## config.mk

```make
export PLATFORM = ihp-sg13g2
export DESIGN_NAME = irq_controller
export DESIGN_NICKNAME = d
export VERILOG_FILES = /design/src/rtl/irq_pkg.sv /design/src/rtl/irq_controller_prio_enc.sv /design/src/rtl/irq_controller.sv
export SDC_FILE = /design/constraint.sdc
export NUM_CORES = 1
export LEC_CHECK = 0
export ABC_CLOCK_PERIOD_IN_PS = 2900
export BUFFER_PORTS_ARGS = -buffer_cell sg13g2_buf_2
export CORE_MARGIN = 24
export CORE_UTILIZATION = 50
export CTS_CLUSTER_DIAMETER = 40
export DETAILED_ROUTE_END_ITERATION = 12
export GPL_ROUTABILITY_DRIVEN = 0
export PLACE_DENSITY = 0.95
export SLEW_MARGIN = 40
export SYNTH_ARGS = -nofsm -noshare
export SYNTH_HDL_FRONTEND = slang
export SYNTH_SLANG_ARGS = --single-unit
```

## constraint.sdc

```tcl
create_clock -name i_clk -period 2.9 [get_ports i_clk]
set_input_delay 0.58 -clock i_clk [delete_from_list [all_inputs] [get_ports i_clk]]
set_output_delay 0.58 -clock i_clk [all_outputs]
set_load 0.01 [all_outputs]
```

## src/rtl/irq_pkg.sv

```systemverilog
// Shared sizing constants for the priority interrupt controller and its encoder.
package irq_pkg;
   localparam int MAX_SOURCES = 16;
   localparam int VEC_W       = 4;
   localparam int CTRL_GIE    = 0;
   localparam int STRB_W      = 2;
   localparam int BYTE_W      = 8;
endpackage

```

## src/rtl/irq_controller_prio_enc.sv

```systemverilog
// Lowest-set-bit priority encoder: bit 0 wins; o_found is low when the input is empty.
module prio_enc
   import irq_pkg::*;
#(
   parameter int WIDTH = 8
) (
   input  logic [WIDTH-1:0] i_vec,
   output logic [VEC_W-1:0] o_idx,
   output logic             o_found
);

   // NOTE: every always_comb output gets a default first so no path leaves it unassigned (no latch).
   always_comb begin
      o_idx   = '0;
      o_found = 1'b0;
      // Scan downward so the last hit written is the lowest index.
      for (int i = WIDTH - 1; i >= 0; i--) begin
         if (i_vec[i]) begin
            o_idx   = VEC_W'(i);
            o_found = 1'b1;
         end
      end
   end

endmodule

```

## src/rtl/irq_controller.sv

```systemverilog
// Priority interrupt controller: latches event pulses as pending requests and raises one
// level request with a vector, letting only a strictly higher-priority source preempt.
module irq_controller
   import irq_pkg::*;
#(
   parameter int NUM_SOURCES = 8
) (
   input  logic                   i_clk,
   input  logic                   i_reset,
   input  logic [NUM_SOURCES-1:0] i_src,
   input  logic [15:0]            i_enable_in,
   input  logic [STRB_W-1:0]      i_enable_write,
   input  logic [15:0]            i_pending_clear_in,
   input  logic [STRB_W-1:0]      i_pending_clear_write,
   input  logic [7:0]             i_ctrl_in,
   input  logic                   i_ctrl_write,
   input  logic                   i_eoi_write,
   input  logic                   i_irq_ack,
   output logic [15:0]            o_enable_out,
   output logic [15:0]            o_pending_out,
   output logic [15:0]            o_in_service_out,
   output logic [7:0]             o_ctrl_out,
   output logic                   o_irq_out,
   output logic [VEC_W-1:0]       o_vector_out
);

   logic [NUM_SOURCES-1:0] r_pending;
   logic [NUM_SOURCES-1:0] r_enable;
   logic [NUM_SOURCES-1:0] r_in_service;
   logic [7:0]             r_ctrl;

   logic [NUM_SOURCES-1:0] w_cand;
   logic [NUM_SOURCES-1:0] w_clr;
   logic [NUM_SOURCES-1:0] w_ack_hot;
   logic [NUM_SOURCES-1:0] w_eoi_hot;
   logic [VEC_W-1:0]       w_win;
   logic [VEC_W-1:0]       w_isv;
   logic                   w_cand_found;
   logic                   w_isv_found;
   logic                   w_irq;
   logic                   w_ack;
   logic                   w_unused;

   // Register bits that do not exist for narrow configurations are simply ignored.
   assign w_unused = ^{i_enable_in, i_pending_clear_in, i_enable_write, i_pending_clear_write};

   assign w_cand = r_pending & r_enable;

   prio_enc #(.WIDTH(NUM_SOURCES)) u_win_enc (
      .i_vec   (w_cand),
      .o_idx   (w_win),
      .o_found (w_cand_found)
   );

   prio_enc #(.WIDTH(NUM_SOURCES)) u_isv_enc (
      .i_vec   (r_in_service),
      .o_idx   (w_isv),
      .o_found (w_isv_found)
   );

   always_comb begin
      o_enable_out     = '0;
      o_pending_out    = '0;
      o_in_service_out = '0;
      o_enable_out[NUM_SOURCES-1:0]     = r_enable;
      o_pending_out[NUM_SOURCES-1:0]    = r_pending;
      o_in_service_out[NUM_SOURCES-1:0] = r_in_service;
      o_ctrl_out = r_ctrl;

      // An empty in-service set behaves as level NUM_SOURCES, below every real source.
      w_irq        = r_ctrl[CTRL_GIE] && w_cand_found && (!w_isv_found || (w_win < w_isv));
      o_irq_out    = w_irq;
      o_vector_out = w_irq ? w_win : '0;

      w_ack     = i_irq_ack && w_irq;
      w_ack_hot = w_ack ? (NUM_SOURCES'(1) << w_win) : '0;
      w_eoi_hot = (i_eoi_write && w_isv_found) ? (NUM_SOURCES'(1) << w_isv) : '0;

      w_clr = '0;
      for (int i = 0; i < NUM_SOURCES; i++) begin
         w_clr[i] = i_pending_clear_write[i / BYTE_W] & i_pending_clear_in[i];
      end
   end

   // NOTE: state registers use non-blocking assignments so every update sees pre-edge values.
   always_ff @(posedge i_clk) begin
      if (!i_reset) begin
         r_pending    <= '0;
         r_enable     <= '0;
         r_in_service <= '0;
         r_ctrl       <= '0;
      end else begin
         // New pulses are OR-ed in last so a same-cycle clear never loses an event.
         r_pending    <= (r_pending & ~w_clr & ~w_ack_hot) | i_src;
         r_in_service <= (r_in_service & ~w_eoi_hot) | w_ack_hot;
         if (i_ctrl_write) begin
            r_ctrl <= i_ctrl_in;
         end
         for (int i = 0; i < NUM_SOURCES; i++) begin
            if (i_enable_write[i / BYTE_W]) begin
               r_enable[i] <= i_enable_in[i];
            end
         end
      end
   end

endmodule

```

# After elaboration in Yosys (flattened, before gate mapping)
# Cells that the tools add are included.
[totals]
reg_bits = 32
wordCells = 65
[op_classes]
magnitude_cmp = 1
shift = 2
n_mux = 35
bitwise = 17
n_reduce_logical = 6
[ops]
columns = ["operator", "count"]
rows = [
  ["3-bit 2-to-1 mux", 16],
  ["8-bit bitwise AND", 4],
  ["8-bit NOT", 3],
  ["1-bit 2-to-1 mux", 16],
  ["8-bit 2-to-1 mux", 2],
  ["8-bit bitwise OR", 2],
  ["1-bit by 4-bit left shift with 8-bit output (first input constant)", 2],
  ["1-bit bitwise AND", 8],
  ["1-bit logical AND", 4],
  ["4-bit < comparator", 1],
  ["4-bit 2-to-1 mux", 1],
  ["1-bit logical NOT", 1],
  ["1-bit logical OR", 1],
]

# Logic depth before layout (Yosys ltp)
# Gate-level depths: netlist of the first run.
[logic_depth]
ltp_word = 17
mapped_depth = 6

# Cells and area by module
# A second synthesis of the first run with hierarchy kept.
[unflattened]
cells_unflattened = 261
area_unflattened_um2 = 3627.0
[by_module_without_submodules]
columns = ["mod", "n_inst", "cells_per_inst", "area_per_inst_um2"]
rows = [
  ["irq_controller", 1, 225, 3289.5],
  ["prio_enc", 2, 18, 168.7],
]

# Worst setup path before layout of the first run
# Ideal clock, no wire load.
[synth_path]
kind = "reg2out"
startpoint = "reg r_pending[0]"
endpoint = "out o_vector_out[2]"
t_arrival_ns = 1.099
required_ns = 2.320
setup_slack_ns = 1.221
path_stages_with_launch = 7
path_cell_list = "dfrbpq_1 > a22oi_1 > and2_1 > nand3b_1 > a22oi_1 > nand2_1 > and4_2"
[synth_between]
elab_chain_cells = 6
word_cells_on_any_way = 8
[synth_rtl]
columns = ["element", "line", "text"]
rows = [
  ["from (decl)", "irq_controller.sv:27", "logic [NUM_SOURCES-1:0] r_pending;"],
  ["from (signal assigned)", "irq_controller.sv:94", "r_pending <= (r_pending & ~w_clr & ~w_ack_hot) | i_src;"],
  ["8-bit bitwise AND *", "irq_controller.sv:47", "assign w_cand = r_pending & r_enable;"],
  ["3-bit 2-to-1 mux", "irq_controller_prio_enc.sv:18", "if (i_vec[i]) begin"],
  ["4-bit < comparator", "irq_controller.sv:71", "w_irq = r_ctrl[CTRL_GIE] && w_cand_found && (!w_isv_found || (w_win < w_isv));"],
  ["1-bit logical OR", "irq_controller.sv:71", ""],
  ["1-bit logical AND", "irq_controller.sv:71", ""],
  ["4-bit 2-to-1 mux *", "irq_controller.sv:73", "o_vector_out = w_irq ? w_win : '0;"],
  ["to (decl)", "irq_controller.sv:24", "output logic [VEC_W-1:0] o_vector_out"],
]
# Mark *: on every way between the ends. The rest lies on a longest branch, timed or not.

# Final worst setup path of the first run
[layout_path]
startpoint = "reg r_enable[0]"
endpoint = "out o_vector_out[2]"
[layout_between]
elab_chain_cells = 6
word_cells_on_any_way = 8
[layout_rtl]
columns = ["element", "line", "text"]
rows = [
  ["from (decl)", "irq_controller.sv:28", "logic [NUM_SOURCES-1:0] r_enable;"],
  ["from (signal, indexed assignment)", "irq_controller.sv:101", "r_enable[i] <= i_enable_in[i];"],
  ["8-bit bitwise AND *", "irq_controller.sv:47", ""],
  ["3-bit 2-to-1 mux", "irq_controller_prio_enc.sv:18", ""],
  ["4-bit < comparator", "irq_controller.sv:71", ""],
  ["1-bit logical OR", "irq_controller.sv:71", ""],
  ["1-bit logical AND", "irq_controller.sv:71", ""],
  ["4-bit 2-to-1 mux *", "irq_controller.sv:73", ""],
]
# Marks and branches as above.

==> results.txt, run 1 <==
----------------------------------------------------
[Status]
  Outcome ... finished, final reports clean

[STA]
  Hold Violations, Final ... 0
  Max-slew headroom ... between 80% and 90%
  Max Freq ... 0.449 GHz
  Final-report max-slew violation count ... 0
  Clock skew ... between 0.003 and 0.004 ns
  Pins over their fanout limit ... 0
  Endpoints failing setup ... 0
  Unrepaired setup endpoints after global routing ... false
  Post-route setup TNS ... 0 ns
  Part of the cycle the worst path needs ... 76.9%
  Minimum period implied by the final worst setup slack ... ~2.2 ns
  Transition time at the pin with the least slew margin ... between 0.3 and 0.4 ns
  Worst hold slack after final layout ... 0.310 ns

[Floorplan]
  Chip Height ... between 100 and 150 um
  Width of the die ... between 100 and 150 um
  Std cell rows ... 21
  Effective utilization at floorplan ... ~53%
  Well-Tap Cells ... 0
  Area enclosed by the die boundary ... between 0.015 and 0.02 mm^2
  Count of pins on the block boundary ... 118
  Total core area ... ~0.0066 mm^2

[Power]
  Combinational share of power ... between 10 and 15%
  Worst IR drop on VDD ... 2.95 mV
  Switching power ... approximately 0.17 mW
  Cell-internal power ... about 0.78 mW
  Sequential cell fraction of total power ... between 60% and 70%
  Switching power as a share of total power ... 18.3%
  LEAKAGE ... between 100 and 150 nW
  Clock group share of total power ... approximately 22%
  Pwr/cell area ... around 210 mW/mm^2
  Total power of the final layout ... 0.954 mW

[Critical path]
  Critical path startpoint category ... register
  RR Startpoint ... r_enable[0]
  Most used cell along the critical path ... a22oi_1
  Critical path origin ... r_enable[0]
  Worst path max stage delay ... about 0.27 ns
  Cell-by-cell trace of the critical path ... a22oi_1 > and2_1 > nand3b_1 > a22oi_1 > nand2_1 > and4_2 > buf_2
  CP max FO ... 7
  Slowest library cell on the worst path ... a22oi_1
  Worst path depth ... 7
  Crit Path Category ... register to primary output
  Reg2reg end ... r_in_service[0]
  Worst endpoint data arrival time ... about 1.7 ns
  Setup slack of the most critical reg-to-reg path ... between 1 and 1.5 ns
  Logic depth of the worst register-to-register path ... 6
  Destination of the critical timing path ... o_vector_out[2]
  CP Data Required Time ... around 2.3 ns
  Critical path capture point type ... primary output
  CP Buf/Inv Count ... 1
  Kind of cell with the highest combined delay on the critical path ... simple AND/OR/NAND/NOR gates

[Drt]
  Number of remaining DRC errors ... 0
  Final WL ... ~9300 um
  Avg Vias per Cell ... 5.37
  Number of nets still failing antenna checks after routing ... 0
  Vias post-DR ... about 2000
  Routed len/inst ... about 25 um
  Initial drt markers ... 211
  First-pass iteration count of the detailed router ... 4

[GRT]
  Global-route total usage across every layer ... between 7 and 8%
  Number of antenna violations at the first check in global routing ... 0
  Final global-route overflow total ... 0
  Wire length of the first global-routing pass ... 13900 um
  Largest net degree at the start of global routing ... 9
  Vias in the first global route ... around 2000

[Clock tree]
  # resized after CTS ... 0
  Maximum buffer depth of the clock tree ... 2
  Clock tree from TritonCTS ... done
  Post-CTS Setup Inserts ... 0
  Clock latency on the worst-skew pair ... between 0.2 and 0.25 ns
  TritonCTS sink count ... 32
  Clock buffer count from CTS ... 9
  Hold buffer count at cts ... 0
  H-Tree Depth ... 3
  Clock-pin slew of the registers on the worst-case setup and hold paths ... roughly 0.040 ns
  Root Driver ... buf_4

[Final layout]
  Commonest cells after routing, fill and taps aside ... buf_2, nand2_1, dfrbpq_1, tiehi
  Most common cell after layout, fill and taps aside ... buf_2
  Final core utilization ... 68.7%
  Number of fill cells in the layout ... approximately 370
  Number of nets in the finished design ... 426
  Final design instance area without fill ... approximately 0.0046 mm^2
  Synth-to-layout area growth ... 29.6%
  Count of antenna diodes in the layout ... 0
  Multi-input gate area in the final layout ... 0.00165 mm^2
  Sequential standard cell area ... 0.00157 mm^2
  Share of post-route cells with drive strength above 1 ... 24.3%

[Place]
  Number of input and output port buffers inserted ... 74
  Instance area after placement ... ~0.0044 mm^2
  Half-perimeter wire length after detailed placement ... around 7800 um

[Synthesis]
  Number of warning messages in the yosys log ... 1
  Mapped Area ... 0.00351 mm^2
  Syn Inst Count ... 251
  Post-Synthesis Mean Instance Area ... around 14 um^2
  Post-synth cell types ... 28
  Flops & latches, synth ... 32
  Share of synthesized area occupied by flip-flops and latches ... between 40% and 50%
  Post-synth top flop ... dfrbpq_1

[Worst hold path]
  Hold path depth ... 2
  Min-Delay Startpoint ... o_ctrl_out[7]
  Hold Crit Class ... register to register

[Flow run]
  Max-Cap Viols ... 0

----------------------------------------------------
==> cells in the mapped netlist, drive strengths merged, types with 2 or more instances <==
library cell | instances | area share, %
a22oi | 11 | 3.4
nand2 | 39 | 8.1
dfrbpq | 32 | 45
nand3 | 15 | 3.9
nand3b | 4 | 1.4
and4 | 4 | 1.8
nor2 | 6 | 1.2
nand4 | 4 | 1.2
a221oi | 3 | 1.2
and2 | 7 | 1.8
or2 | 4 | 1.0
buf | 31 | 6.4
and3 | 3 | 1.1
a21o | 5 | 1.9
nand2b | 21 | 5.4
nor4 | 2 | 0.93
a21oi | 26 | 6.9
o21ai | 17 | 4.4
inv | 11 | 1.7
nor2b | 2 | 0.52
==> worst register-to-register path, delay by kind of cell (launching register included) <==
family	cells	stage delay [ns]
AO/OA/AOI/OAI	4	0.78
AND/OR/NAND/NOR	2	0.32
flip-flops	1	0.22
==> logic make-up (layout without fill, tap and decap cells) <==
logic type | Yosys count | in the layout | share of synthesized area (%)
DFF | 32 | 32 | 44.6
other | 2 | 57 | 0.413
buffers and inverters | 42 | 103 | 8.11
AOI/OAI and AO/OA | 62 | 62 | 17.8
and+or+nand+nor | 113 | 113 | 29.1
==> power groups by stage <==
stage / logic [mW] / registers, mW / clock network, mW
floorplan: 0.0607 / 0.639 / 0
global placement: 0.104 / 0.637 / 0
detailed placement: 0.107 / 0.638 / 0
CTS: 0.108 / 0.632 / 0.218
global route: 0.124 / 0.634 / 0.236
finish: 0.110 / 0.633 / 0.211
==> how the worst min path moves through the flow <==
| stage | to | slack [ns] |
|---|---|---|
| detailed placement | o_ctrl_out[2] | 0.30 |
| CTS | o_ctrl_out[2] | 0.31 |
| global placement | o_ctrl_out[2] | 0.29 |
| finish | o_ctrl_out[7] | 0.31 |
| floorplan | o_ctrl_out[7] | 0.31 |
| global route | o_ctrl_out[2] | 0.33 |
==> per-layer routing <==
layer	up-vias	GRT usage [%]	routed length, um
Metal1	1045	-	-
Metal2	863	19.6	5210
Metal3	62	10.8	3750
Metal4	0	0	342
Metal5	-	0	0
==> registers in the layout (all words and copies together), names as in the netlist <==
register,count
r_enable,8
r_pending,8
o_ctrl_out,8
r_in_service,8
==> stage by stage <==
stage | cells | setup WS [ns]
finish | 367 | 0.670
global route | 367 | 0.526
CTS | 367 | 0.685
detailed placement | 358 | 0.925
global placement | 358 | 0.996
floorplan | 306 | 1.22
==> layout make-up <==
type                    instances  share of cell area, %
inverters                      11                   1.31
tie cells                      57                   9.08
repair buffers                 83                   16.2
flip-flops and latches         32                   34.4
clock buffers                   9                   2.87
multi-input cells             175                   36.1
(Power assumes the default switching activity.)
==> run 2, diff against run 1 <==
--- a/config.mk
+++ b/config.mk
@@ -5,14 +5,14 @@
 export SDC_FILE = /design/constraint.sdc
 export NUM_CORES = 1
 export LEC_CHECK = 0
-export ABC_CLOCK_PERIOD_IN_PS = 2900
+export ABC_CLOCK_PERIOD_IN_PS = 2200
 export BUFFER_PORTS_ARGS = -buffer_cell sg13g2_buf_2
 export CORE_MARGIN = 24
-export CORE_UTILIZATION = 50
+export CORE_UTILIZATION = 47
 export CTS_CLUSTER_DIAMETER = 40
 export DETAILED_ROUTE_END_ITERATION = 12
 export GPL_ROUTABILITY_DRIVEN = 0
-export PLACE_DENSITY = 0.95
+export PLACE_DENSITY = 0.93
 export SLEW_MARGIN = 40
 export SYNTH_ARGS = -nofsm -noshare
 export SYNTH_HDL_FRONTEND = slang
==> constraint.sdc (replaced) <==
create_clock -name i_clk -period 2.2 [get_ports i_clk]
set_input_delay 0.44 -clock i_clk [delete_from_list [all_inputs] [get_ports i_clk]]
set_output_delay 0.44 -clock i_clk [all_outputs]
set_load 0.01 [all_outputs]
==> results.txt, run 2 (synthesis gave the netlist of run 1 again) <==
----------------------------------------------------
[GRT]
  Number of antenna violations at the first check in global routing ... 0
  Final global-route overflow total ... 0
  Largest net degree at the start of global routing ... 9
  Global-route total usage across every layer ... under 10%
  Wire length of the first global-routing pass ... 13400 um
  Vias in the first global route ... slightly above 2000

[Floorplan]
  Area enclosed by the die boundary ... roughly 0.018 mm^2
  Well-Tap Cells ... 0
  Effective utilization at floorplan ... between 40% and 50%
  Std cell rows ... 22
  Width of the die ... between 100 and 150 um
  Chip Height ... roughly 130 um
  Total core area ... a little over 0.007 mm^2
  Count of pins on the block boundary ... about 120

[Clock tree]
  Clock buffer count from CTS ... 9
  Maximum buffer depth of the clock tree ... 2
  Clock latency on the worst-skew pair ... 0.22 ns
  # resized after CTS ... 0
  TritonCTS sink count ... 32
  Clock-pin slew of the registers on the worst-case setup and hold paths ... 0.04 ns
  H-Tree Depth ... 3
  Hold buffer count at cts ... 0
  Root Driver ... buf_4
  Post-CTS Setup Inserts ... 0
  Clock tree from TritonCTS ... done

[STA]
  Unrepaired setup endpoints after global routing ... false
  Part of the cycle the worst path needs ... around 90%
  Hold Violations, Final ... 0
  Pins over their fanout limit ... 0
  Clock skew ... just over 0.004 ns
  Max Freq ... about 0.49 GHz
  Post-route setup TNS ... 0 ns
  Endpoints failing setup ... 0
  Minimum period implied by the final worst setup slack ... roughly 2.0 ns
  Transition time at the pin with the least slew margin ... about 0.29 ns
  Max-slew headroom ... between 80% and 90%
  Final-report max-slew violation count ... 0

[Power]
  Worst IR drop on VDD ... 4.87 mV
  Total power of the final layout ... around 1.3 mW
  Cell-internal power ... approximately 1 mW
  Pwr/cell area ... ~270 mW/mm^2
  Clock group share of total power ... 22.1%
  Switching power ... around 0.23 mW
  Sequential cell fraction of total power ... about two thirds
  LEAKAGE ... around 180 nW
  Combinational share of power ... approximately 12%
  Switching power as a share of total power ... 18.1%

[Drt]
  Highest metal layer with signal wires ... Metal4
  Avg Vias per Cell ... approximately 5.2
  Initial drt markers ... 130
  Routed len/inst ... 24.4 um
  Number of nets still failing antenna checks after routing ... 0
  First-pass iteration count of the detailed router ... 4
  Vias post-DR ... 1924
  Metal4 wirelength from detailed routing ... approximately 300 um
  Final WL ... 9020 um
  Metal2 wire length ... about 4900 um
  Number of remaining DRC errors ... 0
  Metal3 wire len ... ~3800 um

[Final layout]
  Most common cell after layout, fill and taps aside ... buf_2
  Commonest cells after routing, fill and taps aside ... buf_2, nand2_1, dfrbpq_1, tiehi
  Share of post-route cells with drive strength above 1 ... 24.1%
  Count of placed standard cells in the final layout, fillers left out ... roughly 370
  Synth-to-layout area growth ... 30.1%
  Count of antenna diodes in the layout ... 0
  Number of nets in the finished design ... about 430

[Critical path]
  Critical path startpoint category ... register
  Worst endpoint data arrival time ... approximately 1.6 ns
  Critical path capture point type ... primary output
  Crit Path Category ... register to primary output
  CP max FO ... 7
  CP Data Required Time ... roughly 1.8 ns

[Place]
  Number of input and output port buffers inserted ... 74
  Half-perimeter wire length after detailed placement ... 7710 um
  Cells after DPL ... 360

[Status]
  Outcome ... finished, final reports clean

[Worst hold path]
  Hold Crit Class ... register to register

[Flow run]
  Max-Cap Viols ... 0

----------------------------------------------------
==> run 2: metal layers <==
layer / global-route usage, % / vias up
Metal5: 0 / -
Metal4: 0.182 / 0
Metal3: 10.7 / 34
Metal2: 17.2 / 843
Metal1: - / 1047
==> run 2: cell type report <==
class	count	area (um^2)
clock buffer	9	131
fill	400	2620
inverter	11	59.9
multi-input combinational	175	1650
sequential	32	1570
tie	57	414
timing repair buffer	85	751
==> run 2: path summary, 6_finish.rpt <==
| path | startpoint | to | slack (ns) | cells past startpoint |
|---|---|---|---|---|
| max | r_enable[2] | o_vector_out[2] | 0.17 | 7 |
| min | o_ctrl_out[5] | o_ctrl_out[5] | 0.30 | 2 |
| max reg2reg | r_enable[2] | r_pending[6] | 0.81 | 6 |
| min reg2reg | o_ctrl_out[5] | o_ctrl_out[5] | 0.30 | 2 |
==> run 2: power groups by stage <==
stage,Clock (mW),Combinational [mW],Sequential (mW)
6_report,0.277,0.145,0.833
5_1_grt,0.311,0.162,0.836
4_1_cts,0.289,0.142,0.833
3_5_place_dp,0,0.141,0.841
3_3_place_gp,0,0.138,0.840
2_1_floorplan,0,0.0799,0.842
==> run 2: worst max-delay path, cell delays in order, from the launching register on <==
cell      delay (ns)
dfrbpq_1        0.25
a22oi_1         0.20
and2_1          0.17
nand3b_1        0.12
a22oi_1         0.22
nand2_1         0.17
and4_2          0.15
buf_2           0.08
==> run 2: through the flow <==
stage	instance area [um^2]	util (%)	hold WS (ns)	setup slack, ns
3_5_place_dp	4440	61.8	0.300	0.444
5_1_grt	4570	63.6	0.329	0.0600
4_1_cts	4570	63.6	0.310	0.196
2_1_floorplan	3910	-	0.307	0.661
6_report	4570	63.6	0.304	0.166
3_3_place_gp	4440	61.8	0.293	0.479
==> run 3, diff against run 2 <==
--- a/config.mk
+++ b/config.mk
@@ -5,14 +5,14 @@
 export SDC_FILE = /design/constraint.sdc
 export NUM_CORES = 1
 export LEC_CHECK = 0
-export ABC_CLOCK_PERIOD_IN_PS = 2200
-export BUFFER_PORTS_ARGS = -buffer_cell sg13g2_buf_2
 export CORE_MARGIN = 24
-export CORE_UTILIZATION = 47
+export CORE_UTILIZATION = 62
 export CTS_CLUSTER_DIAMETER = 40
 export DETAILED_ROUTE_END_ITERATION = 12
+export DONT_BUFFER_PORTS = 1
 export GPL_ROUTABILITY_DRIVEN = 0
-export PLACE_DENSITY = 0.93
+export PLACE_DENSITY = 0.92
+export SETUP_SLACK_MARGIN = 0.2
 export SLEW_MARGIN = 40
 export SYNTH_ARGS = -nofsm -noshare
 export SYNTH_HDL_FRONTEND = slang
==> results.txt, run 3 (synthesis gave the netlist of run 1 again) <==
----------------------------------------------------
[Clock tree]
  TritonCTS sink count ... 32
  Clock latency on the worst-skew pair ... between 0.2 and 0.25 ns
  Clock buffer count from CTS ... 9
  Clock-pin slew of the registers on the worst-case setup and hold paths ... 0.04 ns
  Root Driver ... buf_4
  H-Tree Depth ... 3
  Clock tree from TritonCTS ... done
  Hold buffer count at cts ... 0
  Maximum buffer depth of the clock tree ... 2

[GRT]
  Global-route total usage across every layer ... under 10%
  Largest net degree at the start of global routing ... 22
  GR Metal4 Demand/Resource ... less than 1%
  GRT Max-Usage Layer ... Metal2
  Number of antenna violations at the first check in global routing ... 0
  GR Util Metal2 ... between 10% and 20%
  Vias in the first global route ... 1687
  Final global-route overflow total ... 0
  Metal3 usage in global routing ... 11.5%
  Wire length of the first global-routing pass ... 12500 um

[Critical path]
  Critical path capture point type ... primary output
  Logic depth of the worst register-to-register path ... 7
  RR Startpoint ... r_enable[2]
  Critical path startpoint category ... register
  Setup slack of the most critical reg-to-reg path ... roughly 0.79 ns
  Crit Path Category ... register to primary output
  CP Data Required Time ... 1.76 ns
  Worst endpoint data arrival time ... around 1.5 ns
  CP max FO ... 5
  Reg2reg end ... r_pending[6]

[Floorplan]
  Area enclosed by the die boundary ... ~0.015 mm^2
  Std cell rows ... 19
  Chip Height ... between 100 and 150 um
  Count of pins on the block boundary ... ~120
  Width of the die ... 123 um
  Well-Tap Cells ... 0
  Total core area ... between 0.005 and 0.006 mm^2
  Effective utilization at floorplan ... approximately 65%

[Final layout]
  Sequential standard cell area ... between 0.0015 and 0.002 mm^2
  Count of antenna diodes in the layout ... 0
  Count of placed standard cells in the final layout, fillers left out ... 295
  Share of post-route cells with drive strength above 1 ... 6.10%
  Most common cell after layout, fill and taps aside ... nand2_1
  Commonest cells after routing, fill and taps aside ... nand2_1, tiehi, dfrbpq_1
  Number of fill cells in the layout ... approximately 280
  Number of nets in the finished design ... 354
  Synth-to-layout area growth ... 11.1%
  Multi-input gate area in the final layout ... 0.00165 mm^2

[Flow run]
  Max-Cap Viols ... 0

[Worst hold path]
  Min-Delay Startpoint ... i_reset
  Hold path depth ... 1
  Hold Crit Class ... input pin to register
  Destination of the worst hold path ... r_in_service[1]

[STA]
  Minimum period implied by the final worst setup slack ... about 1.9 ns
  Pins over their fanout limit ... 0
  Post-route setup TNS ... 0 ns
  Endpoints failing setup ... 0
  Transition time at the pin with the least slew margin ... roughly 0.25 ns
  Max Freq ... roughly 0.53 GHz
  Final-report max-slew violation count ... 0
  Clock skew ... around 0.0084 ns
  Hold Violations, Final ... 0
  Worst hold slack after final layout ... just over 0.3 ns
  Max-slew headroom ... between 80% and 90%
  Part of the cycle the worst path needs ... between 80% and 90%
  Unrepaired setup endpoints after global routing ... false

[Place]
  Number of input and output port buffers inserted ... 0
  Cells after DPL ... 280
  Half-perimeter wire length after detailed placement ... 6910 um

[Drt]
  Avg Vias per Cell ... between 6 and 7
  Number of remaining DRC errors ... 0
  First-pass iteration count of the detailed router ... 4
  Final WL ... approximately 8600 um
  Number of nets still failing antenna checks after routing ... 0
  Routed len/inst ... slightly below 30 um
  Initial drt markers ... ~230
  Vias post-DR ... 1793

[Power]
  Worst IR drop on VDD ... around 4.5 mV
  Pwr/cell area ... between 300 and 400 mW/mm^2
  LEAKAGE ... between 100 and 150 nW

[Status]
  Outcome ... finished, final reports clean

----------------------------------------------------
-- run 3: cell types whose count changed in the layout (fill, tap and decap cells not counted) --
| cell | delta |
|---|---|
| dfrbpq_2 | +1 |
| buf_2 | -72 |
| dfrbpq_1 | -1 |
| buf_1 | -2 |
-- run 3: where the power goes --
group | switching, mW | internal [mW]
registers | 0.0285 | 0.816
clock network | 0.133 | 0.149
logic | 0.0532 | 0.0317
-- run 3: worst max path at each step --
| stage | start | end | slack, ns | cells past startpoint |
|---|---|---|---|---|
| finish | r_in_service[6] | o_vector_out[2] | 0.30 | 7 |
| global route | r_in_service[6] | o_vector_out[2] | 0.20 | 7 |
| CTS | r_pending[2] | o_vector_out[2] | 0.20 | 6 |
| detailed placement | r_pending[2] | o_vector_out[2] | 0.48 | 6 |
| global placement | r_in_service[3] | o_vector_out[2] | 0.50 | 6 |
| floorplan | r_pending[0] | o_vector_out[2] | 0.66 | 6 |
-- run 3: layout make-up --
cell class	instances	share of cell area, %
clock buffer	9	3.35
inverter	11	1.53
sequential	32	40.2
timing repair buffer	11	2.14
tie	57	10.6
multi-input combinational	175	42.2
-- run 3: critical path, stage by stage (launching register included) --
cell,delay (ns)
dfrbpq_1,0.24
nand2b_1,0.11
a221oi_1,0.14
buf_2,0.13
o21ai_1,0.08
or3_1,0.21
nand2_1,0.09
and4_2,0.23
-- run 3: repair_timing --
action | 4_1_cts | 5_1_grt
endpoints found under the setup margin | 0 | 4
hold endpoints to repair | 0 | 0
setup buffers | 0 | 6
resized for setup | 0 | 1
-- run 3: per-stage QoR --
step                      instance area, um^2  total power, mW  setup WS (ns)  util [%]
after floorplan                          3910            0.922          0.661         -
after global placement                   3720            0.928          0.502      69.2
after detailed placement                 3720            0.932          0.477      69.2
after CTS                                3850             1.21          0.203      71.7
after global routing                     3900             1.26          0.200      72.6
final                                    3900             1.21          0.301      72.6
-- run 3: routing by layer --
metal   routed length (um)  vias to the layer above  share of wire (%)
Metal3                3740                       87                 44
Metal2                4310                      797                 50
Metal5                  24                        -               0.28
Metal1                   -                      905                  -
Metal4                 514                        4                6.0
